File: config.mk
export PLATFORM = asap7
export DESIGN_NAME = ram_arbiter
export DESIGN_NICKNAME = d
export VERILOG_FILES = /design/src/rtl/ram_arb_pkg.sv /design/src/rtl/ram_arbiter_rr_pick2.sv /design/src/rtl/ram_arbiter.sv
export SDC_FILE = /design/constraint.sdc
export NUM_CORES = 1
export LEC_CHECK = 0
export ABC_AREA = 1
export ABC_CLOCK_PERIOD_IN_PS = 140
export BUFFER_PORTS_ARGS = -buffer_cell BUFx2_ASAP7_75t_R
export CAP_MARGIN = 5
export CELL_PAD_IN_SITES_DETAIL_PLACEMENT = 0
export CELL_PAD_IN_SITES_GLOBAL_PLACEMENT = 1
export CORE_UTILIZATION = 36
export CORNER = BC
export DETAILED_ROUTE_END_ITERATION = 6
export HOLD_SLACK_MARGIN = 8.0
export PLACE_DENSITY_LB_ADDON = 0.1
export SKIP_LAST_GASP = 1
export SLEW_MARGIN = 20
export SYNTH_ARGS = -nofsm -noshare
export SYNTH_HDL_FRONTEND = slang
export SYNTH_SLANG_ARGS = --single-unit
File: constraint.sdc
# times in ps, capacitances in fF
create_clock -name clk -period 140 [get_ports clk]
set_input_delay 21 -clock clk [delete_from_list [all_inputs] [get_ports clk]]
set_output_delay 21 -clock clk [all_outputs]
set_load 2 [all_outputs]
File: src/rtl/ram_arb_pkg.sv
// Shared types and defaults for the two-requester single-port RAM arbiter.
// Holds the FSM encoding so every file agrees on the state values.
package ram_arb_pkg;

  localparam int DEFAULT_ADDR_W = 4;
  localparam int DEFAULT_DATA_W = 8;

  typedef enum logic [1:0] {
    ST_IDLE  = 2'd0,
    ST_GRANT = 2'd1,
    ST_RDATA = 2'd2
  } state_t;

  // Requester index: 0 or 1.
  typedef logic req_idx_t;

  function automatic req_idx_t other_req(input req_idx_t idx);
    return ~idx;
  endfunction

endpackage

File: src/rtl/ram_arbiter_rr_pick2.sv
// Combinational two-way round-robin pick: on contention the requester that
// was not granted last wins; a lone requester always wins.
module rr_pick2
  import ram_arb_pkg::*;
(
  input  logic     req0,
  input  logic     req1,
  input  req_idx_t last,
  output req_idx_t winner,
  output logic     valid
);

  always_comb begin
    winner = 1'b0;
    if (req0 && req1) begin
      winner = other_req(last);
    end else if (req1) begin
      winner = 1'b1;
    end
  end

  assign valid = req0 | req1;

endmodule

File: src/rtl/ram_arbiter.sv
// Arbitrates two requesters onto one synchronous single-port RAM.
// IDLE samples requests, GRANT drives the RAM for one cycle, RDATA returns reads.
module ram_arbiter
  import ram_arb_pkg::*;
#(
  parameter int ADDR_W = DEFAULT_ADDR_W,
  parameter int DATA_W = DEFAULT_DATA_W
) (
  input  logic              clk,
  input  logic              rst,
  input  logic              req0,
  input  logic              req1,
  input  logic              we0,
  input  logic              we1,
  input  logic [ADDR_W-1:0] addr0,
  input  logic [ADDR_W-1:0] addr1,
  input  logic [DATA_W-1:0] wdata0,
  input  logic [DATA_W-1:0] wdata1,
  output logic              gnt0,
  output logic              gnt1,
  output logic              rvalid0,
  output logic              rvalid1,
  output logic [DATA_W-1:0] rdata,
  output logic              ram_en,
  output logic [ADDR_W-1:0] ram_addr,
  output logic [DATA_W-1:0] ram_data_in,
  input  logic [DATA_W-1:0] ram_data_out
);

  state_t            state_reg;
  req_idx_t          last_reg;
  req_idx_t          win_reg;
  logic              we_reg;
  logic [DATA_W-1:0] rdata_reg;

  req_idx_t pick_winner;
  logic     pick_valid;

  rr_pick2 u_pick (
    .req0   (req0),
    .req1   (req1),
    .last   (last_reg),
    .winner (pick_winner),
    .valid  (pick_valid)
  );

  // The RAM output register is valid during RDATA, so rdata passes it through
  // then and otherwise shows the value captured at the end of the last read.
  assign rdata = (rvalid0 | rvalid1) ? ram_data_out : rdata_reg;

  always_ff @(posedge clk or posedge rst) begin
    if (rst) begin
      state_reg   <= ST_IDLE;
      last_reg    <= 1'b1;
      win_reg     <= 1'b0;
      we_reg      <= 1'b0;
      gnt0        <= 1'b0;
      gnt1        <= 1'b0;
      rvalid0     <= 1'b0;
      rvalid1     <= 1'b0;
      ram_en      <= 1'b0;
      ram_addr    <= '0;
      ram_data_in <= '0;
      rdata_reg   <= '0;
    end else begin
      gnt0    <= 1'b0;
      gnt1    <= 1'b0;
      rvalid0 <= 1'b0;
      rvalid1 <= 1'b0;
      ram_en  <= 1'b0;
      unique case (state_reg)
        ST_IDLE: begin
          if (pick_valid) begin
            state_reg   <= ST_GRANT;
            win_reg     <= pick_winner;
            last_reg    <= pick_winner;
            we_reg      <= pick_winner ? we1 : we0;
            ram_en      <= pick_winner ? we1 : we0;
            ram_addr    <= pick_winner ? addr1 : addr0;
            ram_data_in <= pick_winner ? wdata1 : wdata0;
            gnt0        <= ~pick_winner;
            gnt1        <= pick_winner;
          end
        end
        ST_GRANT: begin
          if (we_reg) begin
            state_reg <= ST_IDLE;
          end else begin
            state_reg <= ST_RDATA;
            rvalid0   <= ~win_reg;
            rvalid1   <= win_reg;
          end
        end
        ST_RDATA: begin
          state_reg <= ST_IDLE;
          rdata_reg <= ram_data_out;
        end
        default: state_reg <= ST_IDLE;
      endcase
    end
  end

endmodule
File: asap7_excerpts/config.mk
# From asap7/config.mk (excerpt)
# The design's config.mk overrides what is set with ?=.
export DONT_USE_CELLS          = *x1p*_ASAP7* *xp*_ASAP7*
export DONT_USE_CELLS          += SDF* ICG*
export IO_PLACER_H             ?= M4
export IO_PLACER_V             ?= M5
export MIN_ROUTING_LAYER       ?= M2
export MIN_CLK_ROUTING_LAYER   ?= M4
export MAX_ROUTING_LAYER       ?= M7
File: asap7_excerpts/tech.lef
# From asap7/lef/asap7_tech_1x_201209.lef (excerpt)
LAYER M1
  TYPE ROUTING ;
  DIRECTION VERTICAL ;
  PITCH 0.036 ;
  WIDTH 0.018 ;
END M1
LAYER M2
  TYPE ROUTING ;
  DIRECTION HORIZONTAL ;
  WIDTH 0.018 ;
  PITCH 0.045 0.036 ;
END M2
LAYER M3
  TYPE ROUTING ;
  DIRECTION VERTICAL ;
  PITCH 0.036 ;
  WIDTH 0.018 ;
END M3
LAYER M4
  TYPE ROUTING ;
  DIRECTION HORIZONTAL ;
  PITCH 0.048 ;
  WIDTH 0.024 ;
END M4
LAYER M5
  TYPE ROUTING ;
  DIRECTION VERTICAL ;
  PITCH 0.048 ;
  WIDTH 0.024 ;
END M5
LAYER M6
  TYPE ROUTING ;
  DIRECTION HORIZONTAL ;
  PITCH 0.064 ;
  WIDTH 0.032 ;
END M6
LAYER M7
  TYPE ROUTING ;
  DIRECTION VERTICAL ;
  PITCH 0.064 ;
  WIDTH 0.032 ;
  TYPE ROUTING ;
  DIRECTION VERTICAL ;
END M7
# From asap7/lef/asap7sc7p5t_28_R_1x_220121a.lef (excerpt)
SITE asap7sc7p5t
  CLASS CORE ;
  SIZE 0.054 BY 0.270 ;
END asap7sc7p5t
File: asap7_excerpts/setRC.tcl
# From asap7/setRC.tcl (excerpt)
# Resistance in kohm and capacitance in fF, per um of wire. Final timing uses extracted values instead.
set_layer_rc -layer M2 -resistance 4.62311E-02 -capacitance 1.84542E-01
set_layer_rc -layer M3 -resistance 3.63251E-02 -capacitance 1.53955E-01
set_layer_rc -layer M4 -resistance 2.03083E-02 -capacitance 1.89434E-01
set_layer_rc -layer M5 -resistance 1.93005E-02 -capacitance 1.71593E-01
set_layer_rc -layer M6 -resistance 1.18619E-02 -capacitance 1.76146E-01
set_layer_rc -layer M7 -resistance 1.25311E-02 -capacitance 1.47030E-01
set_wire_rc -signal -resistance 3.23151E-02 -capacitance 1.73323E-01
set_wire_rc -clock -resistance 5.13971E-02 -capacitance 1.44549E-01
File: asap7_excerpts/cells.lib
/* Excerpt of the cell library that the flow read, with its values unchanged. Cells: for some kinds
   of gate, the type with the most total area after synthesis (run 1). It also covers part of the
   worst setup path after synthesis (run 1). Delay tables are given for some arcs of that path, cut
   to the rows and columns near its slews and loads. Where several tables fit an arc's edges, the
   slowest sets its delay; tables that set no delay on this path are left out. Further tables are
   examples, with their first few index points only. All files have the units and conditions of the
   first. Other cells, attributes and tables are omitted. */
/* asap7/lib/NLDM/asap7sc7p5t_AO_RVT_FF_nldm_211120.lib.gz */
library (asap7sc7p5t_AO_RVT_FF_nldm_211120) {
  delay_model : table_lookup;
  capacitive_load_unit (1,ff);
  leakage_power_unit : "1pW";
  time_unit : "1ps";
  voltage_unit : "1V";
  input_threshold_pct_fall : 50;
  input_threshold_pct_rise : 50;
  nom_temperature : 0;
  nom_voltage : 0.77;
  output_threshold_pct_fall : 50;
  output_threshold_pct_rise : 50;
  slew_lower_threshold_pct_fall : 10;
  slew_lower_threshold_pct_rise : 10;
  slew_upper_threshold_pct_fall : 90;
  slew_upper_threshold_pct_rise : 90;
  operating_conditions (PVT_0P77V_0C) {
    process : 1;
    temperature : 0;
    voltage : 0.77;
  }
  lu_table_template (delay_template_7x7_x1) {
    variable_1 : input_net_transition;
    variable_2 : total_output_net_capacitance;
  }
  cell (AO21x1_ASAP7_75t_R) {
    area : 0.08748;
    pin (Y) {
      direction : output;
      function : "(A1 * A2) + (B)";
      timing () {
        related_pin : "B";
        timing_sense : positive_unate;
        timing_type : combinational;
        when : "(!A1 * A2)";
        cell_fall (delay_template_7x7_x1) {
          index_1 ("10, 20");
          index_2 ("1.44, 2.88");
          values ( \
            "18.2854, 22.0666", \
            "20.3957, 24.1997" \
          );
        }
      }
    }
    pin (A1) {
      direction : input;
      capacitance : 0.620008;
      rise_capacitance : 0.620008;
      fall_capacitance : 0.611597;
    }
    pin (A2) {
      direction : input;
      capacitance : 0.634173;
      rise_capacitance : 0.634173;
      fall_capacitance : 0.634001;
    }
    pin (B) {
      direction : input;
      capacitance : 0.634463;
      rise_capacitance : 0.626818;
      fall_capacitance : 0.634463;
    }
  }
}
/* asap7/lib/NLDM/asap7sc7p5t_INVBUF_RVT_FF_nldm_220122.lib.gz */
library (asap7sc7p5t_INVBUF_RVT_FF_nldm_211120) {
  lu_table_template (delay_template_7x7_x1) {
    variable_1 : input_net_transition;
    variable_2 : total_output_net_capacitance;
  }
  cell (BUFx2_ASAP7_75t_R) {
    area : 0.0729;
    pin (Y) {
      direction : output;
      function : "A";
      timing () {
        related_pin : "A";
        timing_sense : positive_unate;
        timing_type : combinational;
        cell_rise (delay_template_7x7_x1) {
          index_1 ("20, 40, 80, 160");
          index_2 ("5.76, 11.52");
          values ( \
            "23.4934, 31.2509", \
            "27.2907, 35.1222", \
            "32.3042, 40.0777", \
            "38.8072, 46.5747" \
          );
        }
      }
    }
    pin (A) {
      direction : input;
      capacitance : 0.577042;
      rise_capacitance : 0.577042;
      fall_capacitance : 0.576706;
    }
  }
}
/* asap7/lib/NLDM/asap7sc7p5t_OA_RVT_FF_nldm_211120.lib.gz */
library (asap7sc7p5t_OA_RVT_FF_nldm_211120) {
  power_lut_template (power_template_7x7_x1) {
    variable_1 : input_transition_time;
    variable_2 : total_output_net_capacitance;
  }
  cell (OAI21x1_ASAP7_75t_R) {
    area : 0.11664;
    leakage_power () {
      value : 91.5746;
    }
    pin (Y) {
      direction : output;
      function : "(!A1 * !A2) + (!B)";
      internal_power () {
        related_pin : "B";
        when : "(!A1 * A2)";
        rise_power (power_template_7x7_x1) {
          index_1 ("5, 10");
          index_2 ("0.72, 1.44, 2.88");
          values ( \
            "0.448331, 0.457, 0.469057", \
            "0.437945, 0.443176, 0.454229" \
          );
        }
      }
    }
    pin (A1) {
      direction : input;
      capacitance : 1.23921;
      rise_capacitance : 1.23921;
      fall_capacitance : 1.22492;
    }
    pin (A2) {
      direction : input;
      capacitance : 1.07892;
      rise_capacitance : 1.07761;
      fall_capacitance : 1.07892;
    }
    pin (B) {
      direction : input;
      capacitance : 1.37889;
      rise_capacitance : 1.37827;
      fall_capacitance : 1.37889;
    }
  }
}
/* asap7/lib/NLDM/asap7sc7p5t_SIMPLE_RVT_FF_nldm_211120.lib.gz */
library (asap7sc7p5t_SIMPLE_RVT_FF_nldm_250407) {
  lu_table_template (delay_template_7x7) {
    variable_1 : input_net_transition;
    variable_2 : total_output_net_capacitance;
  }
  cell (NAND2x1_ASAP7_75t_R) {
    area : 0.08748;
    cell_leakage_power : 73.0228;
    leakage_power () {
      value : 73.0228;
    }
    pin (Y) {
      direction : output;
      function : "(!A) + (!B)";
      timing () {
        related_pin : "A";
        timing_sense : negative_unate;
        timing_type : combinational;
        cell_rise (delay_template_7x7) {
          index_1 ("10, 20, 40, 80");
          index_2 ("5.76, 11.52, 23.04");
          values ( \
            "23.0008, 38.2052, 68.507", \
            "26.4519, 41.6977, 72.0438", \
            "33.49, 48.736, 79.0879", \
            "44.9163, 62.784, 93.2773" \
          );
        }
      }
    }
    pin (A) {
      direction : input;
      capacitance : 1.07898;
      rise_capacitance : 1.07898;
      fall_capacitance : 1.04531;
    }
    pin (B) {
      direction : input;
      capacitance : 1.08055;
      rise_capacitance : 1.07894;
      fall_capacitance : 1.08055;
    }
  }
  cell (NOR2x1_ASAP7_75t_R) {
    area : 0.08748;
    pin (Y) {
      direction : output;
      function : "(!A * !B)";
      timing () {
        related_pin : "B";
        timing_sense : negative_unate;
        timing_type : combinational;
        cell_fall (delay_template_7x7) {
          index_1 ("10, 20, 40");
          index_2 ("0.72, 1.44");
          values ( \
            "7.09374, 9.07232", \
            "8.81029, 11.4265", \
            "11.1162, 14.5169" \
          );
        }
      }
    }
    pin (A) {
      direction : input;
      capacitance : 1.08944;
      rise_capacitance : 1.05275;
      fall_capacitance : 1.08944;
    }
    pin (B) {
      direction : input;
      capacitance : 1.10419;
      rise_capacitance : 1.10419;
      fall_capacitance : 1.10223;
    }
  }
}
/* asap7/lib/NLDM/asap7sc7p5t_SEQ_RVT_FF_nldm_220123.lib */
library (asap7sc7p5t_SEQ_RVT_FF_nldm_220123) {
  lu_table_template (delay_template_7x7) {
    variable_1 : input_net_transition;
    variable_2 : total_output_net_capacitance;
  }
  power_lut_template (passive_power_template_7x1) {
    variable_1 : input_transition_time;
  }
  cell (DFFASRHQNx1_ASAP7_75t_R) {
    area : 0.37908;
    leakage_power () {
      value : 190.671;
    }
    pin (QN) {
      direction : output;
      function : "IQN";
      timing () {
        related_pin : "CLK";
        timing_sense : non_unate;
        timing_type : rising_edge;
        cell_fall (delay_template_7x7) {
          index_1 ("5, 10, 20");
          index_2 ("0.72, 1.44, 2.88");
          values ( \
            "36.5224, 40.4407, 46.7566", \
            "38.0546, 41.9779, 48.2945", \
            "40.8568, 44.7739, 51.0991" \
          );
        }
      }
    }
    pin (CLK) {
      direction : input;
      capacitance : 0.503152;
      rise_capacitance : 0.503152;
      fall_capacitance : 0.502958;
      internal_power () {
        when : "(!D * !RESETN * !SETN * !QN)";
        rise_power (passive_power_template_7x1) {
          index_1 ("5, 10");
          values ( \
            "0.3345, 0.32966" \
          );
        }
      }
    }
    pin (D) {
      direction : input;
      capacitance : 0.623429;
      rise_capacitance : 0.623429;
      fall_capacitance : 0.620511;
    }
    pin (RESETN) {
      direction : input;
      capacitance : 0.802909;
      rise_capacitance : 0.802909;
      fall_capacitance : 0.800303;
    }
    pin (SETN) {
      direction : input;
      capacitance : 1.16446;
      rise_capacitance : 1.16211;
      fall_capacitance : 1.16446;
    }
    ff (IQN,IQNN) {
      clear : "!SETN";
      clocked_on : "CLK";
      next_state : "!D";
      preset : "!RESETN";
    }
  }
}
# Cells and area after synthesis (run 1), for the excerpt's cell types
# cell n area_um2
set synth_cell_usage {}
lappend synth_cell_usage {DFFASRHQNx1 30 11.372}
lappend synth_cell_usage {OAI21x1 28 3.266}
lappend synth_cell_usage {NAND2x1 24 2.100}
lappend synth_cell_usage {NOR2x1 23 2.012}
lappend synth_cell_usage {AO21x1 8 0.700}
lappend synth_cell_usage {BUFx2 1 0.073}
lappend synth_cell_usage {{other types (14)} 48 3.747}
lappend synth_cell_usage {total 162 23.270}

# Worst setup path after synthesis (run 1), arc by arc
# Ideal clock, no wire load.
dict set report synth_launch {
  path_type {flip-flop to output port}
  launch_clk_at_ps 0.0
}
# cell pins edges in_slew_ps load_cap_fF cell_delay_ps out_arrival_ps
set synth_path_arcs {}
lappend synth_path_arcs {DFFASRHQNx1 {CLK to QN} {rise to fall} 0.0 1.73 40.2 40.2}
lappend synth_path_arcs {NAND2x1 {A to Y} {fall to rise} 20.6 7.20 30.5 70.7}
lappend synth_path_arcs {BUFx2 {A to Y} {rise to rise} 48.8 7.28 30.5 101.1}
lappend synth_path_arcs {NOR2x1 {B to Y} {rise to fall} 25.2 0.63 9.1 110.2}
lappend synth_path_arcs {AO21x1 {B to Y} {fall to fall} 11.4 2.00 20.0 130.2}
dict set report synth_capture {
  arrival_ps 130.2
  required_ps 119.0
  slack_ps -11.2
}

==> metrics.md, run 1 <==
| Metric | Value |
|---|---|
| Layout cell share with drive strength beyond 1 | `0.5343` |
| Global-route usage over all layers | `0.06529` |
| Final net count | `372` |
| Final ANT Viol Nets | `0` |
| Per-cell routed wire length | `1.257 um` |
| Syn-to-layout area delta | `63.16%` |
| Pwr Density | `58400 nW/um^2` |
| Post-DP HPWL | `352.1 um` |
| Final non-filler cell total | `393` |
| First-pass GRT wire length | `839 um` |
| DRT iter0 DRCs | `19` |
| Xor/xnor share of the synthesized area | `0` |
| Die height | `10.04 um` |
| GRT overflow | `0` |
| Yosys top cell by area | `DFFASRHQNx1` |
| Slowest Stage Delay on Critical Path | `56 ps` |
| Initial Util | `0.3719` |
| Final number of max-transition violations | `0` |
| Root Driver | `BUFx2` |
| Compound-Gate Fraction of Synth Area | `0.2105` |
| Synth Flop Type | `DFFASRHQNx1` |
| DRT M2 WL | `169 um` |
| Final min period | `185.7 ps` |
| Worst-case clock buffer depth | `2` |
| Final core utilization | `0.6067` |
| Unrepaired setup endpoints after global routing | `yes` |
| Number of H-tree levels | `2` |
| Core Box Area | `62.58 sq um` |
| Crit-path slowest cell | `DFFASRHQNx1` |
| FF+latch count, synth | `30` |
| Seq/Total Area, Yosys | `0.4887` |
| Post-Syn Area | `23.27 sq um` |
| Yosys warns | `1` |
| Worst hold path depth | `3` |
| Setup ws final | `-45.74 ps` |
| Leakage | `18.61 nW` |
| Min-delay worst type | `input port to flop` |
| Die width | `10.04 um` |
| Async set-reset flop share out of synthesis | `1.000` |
| Die Footprint | `100.8 sq um` |
| Clock insertion delay at the later pin of the skew report | `37 ps` |
| Vias in the first global route | `1949` |
| I/O Buffers | `62` |
| Commonest cells post-synth | `30 x DFFASRHQNx1, 28 x OAI21x1, 24 x NAND2x1` |
| Inst Count DP | `311` |
| Slew headroom | `0.8228` |
| WL M4 | `49 um` |
| Vias per cell | `4.827` |
| Final Wtd Congestion | `0.5217` |
| Antenna fix cells | `0` |
| Adder-Cell Fraction of Synth Area | `0` |
| Period utilization | `1.327` |
| Row count | `29` |
| Fillers | `384` |
| Critical Path RT | `119 ps` |
| Synth cell types | `20` |
| Status | `finished with violations` |
| Avg Cell Area, Syn | `0.1436 sq um` |
| Setup crit end kind | `output pin` |
| Yosys top cell area share | `0.4887` |
| Pin slew with the least headroom to its limit | `56.70 ps` |
| Failing checks | `negative setup slack` |
| Crit Path Class | `flop to output pin` |
| CTS Buf Count | `5` |
| Max Cap Viol | `0` |
| DR DRC count | `0` |
| CP startpoint kind | `flop` |
| Fin Clk Skew | `2.846 ps` |
| Drt total wl | `494 um` |
| CTS tree | `done` |
| Post-synthesis simple-gate area fraction | `0.2043` |
| CP cell instances | `NAND2x2, NOR2x1, AO21x1, BUFx3` |
| Clock Sinks | `30` |
| Final Hold Violating Endpoints | `0` |
| CP max FO | `8` |
| Setup TNS | `-458.0 ps` |
| M3 Wirelength | `246 um` |
| Worst-path clk slew | `22 ps` |
| VDD IR-drop max | `9.810 mV` |
| Finish-stage setup viols | `26` |
| Largest net degree at the start of global routing | `17` |
| Vias after detailed routing | `1897` |
| Synth Instances | `162` |
| Fmax | `5384 MHz` |
| Cell depth of the worst flop-to-flop path | `5` |
| Dpl ws | `-5.975 ps` |
| Total I/O pin count | `63` |
| Number of detailed-route iterations in the first pass | `2` |
| Largest cells by area after synthesis | `DFFASRHQNx1 49%, OAI21x1 14%, NAND2x1 9.0%` |
| Top-count cell post-synth | `DFFASRHQNx1` |
| Main combinational cell family by area after synthesis | `compound AO/OA/AOI/OAI gates` |
| WP data arrival | `165 ps` |
-- metal layers --
metal  vias up  GRT usage  share of wire
M1         812          -              -
M2         969     0.1195           0.34
M3          83     0.1348           0.50
M4          33    0.03429          0.099
M5           0    0.03106          0.057
M6           0          0              0
M7           -          0              0
-- path summary, 6_finish.rpt --
kind / start / endpoint / slack (ps)
max: rvalid0$_DFF_PP0_ / rdata[1] / -46
min: ram_data_out[6] / rdata_reg[6]$_DFFE_PP0P_ / 10
max reg2reg: state_reg[1]$_DFFE_PP0P_ / ram_addr[0]$_DFFE_PP0P_ / -10
min reg2reg: last_reg$_DFFE_PP1P_ / last_reg$_DFFE_PP1P_ / 39
max in group asynchronous: rst / gnt0$_DFF_PP0_ / 74
min in group asynchronous: rst / gnt1$_DFF_PP0_ / 17
-- power by group --
part / internal (mW) / total (mW) / switching [mW]
Combinational: 0.622 / 1.33 / 0.708
Clock: 0.132 / 0.248 / 0.115
Sequential: 0.548 / 0.640 / 0.0924
Total: 1.30 / 2.22 / 0.915
-- area by class of cell --
| type | count | area [sq um] | share of cell area |
|---|---|---|---|
| tap | 58 | 1.691 | 0.04455 |
| clock inverter | 1 | 0.08748 | 0.002304 |
| multi-input combinational | 99 | 10.59 | 0.2788 |
| timing repair inverter | 1 | 0.1021 | 0.002688 |
| timing repair buffer | 141 | 10.79 | 0.2842 |
| clock buffer | 7 | 0.7727 | 0.02035 |
| tie | 30 | 1.312 | 0.03456 |
| inverter | 26 | 1.254 | 0.03303 |
| sequential | 30 | 11.37 | 0.2995 |
-- timing repair --
item                                    4_1_cts  5_1_grt
endpoints found under the setup margin       15       35
pin swaps                                     2       10
gates cloned                                  3        0
endpoints found under the hold margin        29        8
hold buffers                                 60        8
setup buffers                                 1        2
gates resized for setup                      10       21
-- cells by family after synthesis --
logic type | after synthesis
AO/OA/AOI/OAI | 45
buffers and inverters | 33
flip-flops | 30
other | 1
AND/OR/NAND/NOR | 53
-- stage by stage --
step / total power, mW / hold WS (ps) / area, sq um
2_1_floorplan: 1.544 / 22.26 / 24.90
3_3_place_gp: 1.761 / 35.11 / 30.59
3_5_place_dp: 1.764 / 34.59 / 30.59
4_1_cts: 2.120 / 8.109 / 36.30
5_1_grt: 2.309 / 8.049 / 37.97
6_report: 2.217 / 9.503 / 37.97
-- worst max-delay path, delay by kind of cell, from the launching register on --
kind	cells	cell delay (ps)
buffers and inverters	1	14
and+or+nand+nor	2	39
DFF	1	56
AOI/OAI and AO/OA	1	17
-- layout by cell type, fill, tap and decap left out, drive strengths merged --
cell type  synthesis  final
AND2               2      2
AND3               1      1
AO21               8      8
AOI21              1      1
BUF                7    148
DFFASRHQN         30     30
INV               26     28
NAND2             24     25
NOR2              25     25
OA21               8      8
OAI21             28     28
OR2                1      1
TIEHI              1     30
No activity file was read; power rests on OpenSTA's default activity.
==> run 2, diff against run 1 <==
ABC_CLOCK_PERIOD_IN_PS = 215   (was 140)
CORE_UTILIZATION = 42   (was 36)
clock period = 215 ps   (was 140 ps; I/O delays follow)
==> run 2 against run 1 <==
Compared with the run above: the run now ends clean; clock-buffer cell count stayed put; die area decreased by 12%; sequential power decreased by 35%; sequential share of layout area up 4.1 points; final cell count down 12%; utilization rose by 1.3 points; setup slack gained 61 ps; register-to-register slack improved by 52 ps; critical path type unchanged; largest power group unchanged.
==> metrics.md, run 2 (synthesized netlist as in run 1, its figures left out) <==
| Metric | Value |
|---|---|
| Status | `finished clean` |
| Total I/O pin count | `63` |
| CP startpoint kind | `flop` |
| Setup crit end kind | `output pin` |
| Pin slew with the least headroom to its limit | `71.07 ps` |
| Leakage | `14.96 nW` |
| Die height | `9.443 um` |
| Per-cell routed wire length | `1.329 um` |
| Pwr Density | `40710 nW/um^2` |
| CP max FO | `16` |
| Worst R2R End | `ram_data_in[6]$_DFFE_PP0P_` |
| CTS Buf Count | `5` |
| Vias per cell | `5.280` |
| Die width | `9.443 um` |
| Slew headroom | `0.7779` |
| Fmax | `4999 MHz` |
| Final ANT Viol Nets | `0` |
| WL M4 | `37 um` |
| Drt total wl | `460 um` |
| Vias in the first global route | `1829` |
| Min-delay worst type | `input port to async pin` |
| Layout cell share with drive strength beyond 1 | `0.4247` |
| DRT M2 WL | `170 um` |
| Row count | `27` |
| Final min period | `200.1 ps` |
| Worst-case clock buffer depth | `2` |
| Leading cell type in the layout, fill and taps excluded | `BUFx2` |
| Setup TNS | `0 ps` |
| Flop-to-flop setup slack | `42 ps` |
| Critical Path Source | `rvalid1$_DFF_PP0_` |
| Final net count | `329` |
| Cell depth of the worst flop-to-flop path | `6` |
| Fillers | `331` |
| Crit path capture | `rdata[2]` |
| Postcts setup bufs | `0` |
| Fin Clk Skew | `3.418 ps` |
| Core Box Area | `53.93 sq um` |
| Critical Path RT | `183 ps` |
| Max Cap Viol | `0` |
| CTS-repair resized insts | `0` |
| Die Footprint | `89.17 sq um` |
| GRT overflow | `0` |
| Period utilization | `0.9305` |
| Global-route usage over all layers | `0.06816` |
| Crit Path Class | `flop to output pin` |
| Clock Sinks | `30` |
| Post-CTS Hold Buffers | `24` |
| Syn-to-layout area delta | `43.61%` |
| Largest net degree at the start of global routing | `31` |
| Final Hold Violating Endpoints | `0` |
| Unrepaired setup endpoints after global routing | `no` |
| Vias after detailed routing | `1827` |
| Final number of max-transition violations | `0` |
| Most frequent cells in the layout | `101 x BUFx2, 30 x DFFASRHQNx1, 30 x TIEHIx1` |
| DR DRC count | `0` |
| VDD IR-drop max | `6.698 mV` |
| CTS tree | `done` |
| Post-DP HPWL | `331.6 um` |
| Antenna fix cells | `0` |
| DRT iter0 DRCs | `16` |
| First-pass GRT wire length | `768 um` |
| Number of detailed-route iterations in the first pass | `2` |
| WP data arrival | `168 ps` |
| Initial Util | `0.4315` |
| Worst-path clk slew | `23 ps` |
| Clock insertion delay at the later pin of the skew report | `37 ps` |
| M3 Wirelength | `212 um` |
| Number of H-tree levels | `2` |
| Total Power | `1.361 mW` |
| Root Driver | `BUFx2` |
| I/O Buffers | `62` |
| Finish-stage setup viols | `0` |
| Reg2reg start | `state_reg[1]$_DFFE_PP0P_` |
| Final Wtd Congestion | `0.5371` |
[run 2: stage by stage]
step | cell area, sq um | setup WS [ps] | util | std cells | hold WS (ps)
after floorplan | 24.54 | 52.51 | - | 191 | 35.17
after global placement | 30.03 | 60.21 | 0.5569 | 304 | 38.29
after detailed placement | 30.03 | 58.81 | 0.5569 | 304 | 38.47
after CTS | 32.69 | 14.36 | 0.6061 | 336 | 8.036
after global routing | 33.42 | 6.262 | 0.6196 | 346 | 15.04
final | 33.42 | 14.95 | 0.6196 | 346 | 14.24
[run 2: cell type report]
class,instances,area (sq um),share of cell area
Clock buffer,7,0.8311,0.02487
Clock inverter,1,0.07290,0.002181
Inverter,26,1.254,0.03752
Multi-Input combinational cell,98,9.652,0.2888
Sequential cell,30,11.37,0.3403
Tap cell,54,1.575,0.04712
Tie cell,30,1.312,0.03927
Timing Repair Buffer,100,7.348,0.2199
[run 2: critical path, stage by stage (launching register included)]
cell and delay [ps]:
DFFASRHQNx1 47, NAND2x1 13, BUFx3 26, NOR2x1 11, AO21x1 17, BUFx2 15
[run 2: power by group]
group / switching [mW] / total (mW) / internal, mW
registers: 0.0569 / 0.414 / 0.357
clock network: 0.0765 / 0.173 / 0.0962
logic: 0.417 / 0.774 / 0.358
[run 2: how the worst min path moves through the flow]
stage	end	slack (ps)
2_1_floorplan	ram_addr[0]$_DFFE_PP0P_	35
3_3_place_gp	last_reg$_DFFE_PP1P_	38
3_5_place_dp	last_reg$_DFFE_PP1P_	38
4_1_cts	ram_addr[1]$_DFFE_PP0P_	8
5_1_grt	win_reg$_DFFE_PP0P_	15
6_report	win_reg$_DFFE_PP0P_	14
[run 2: routing by layer]
metal | GRT usage | vias up | share of wire
M1 | - | 725 | -
M2 | 0.1375 | 950 | 0.37
M3 | 0.1312 | 101 | 0.46
M4 | 0.03377 | 47 | 0.080
M5 | 0.03383 | 4 | 0.085
M6 | 0 | 0 | 0
M7 | 0 | - | 0
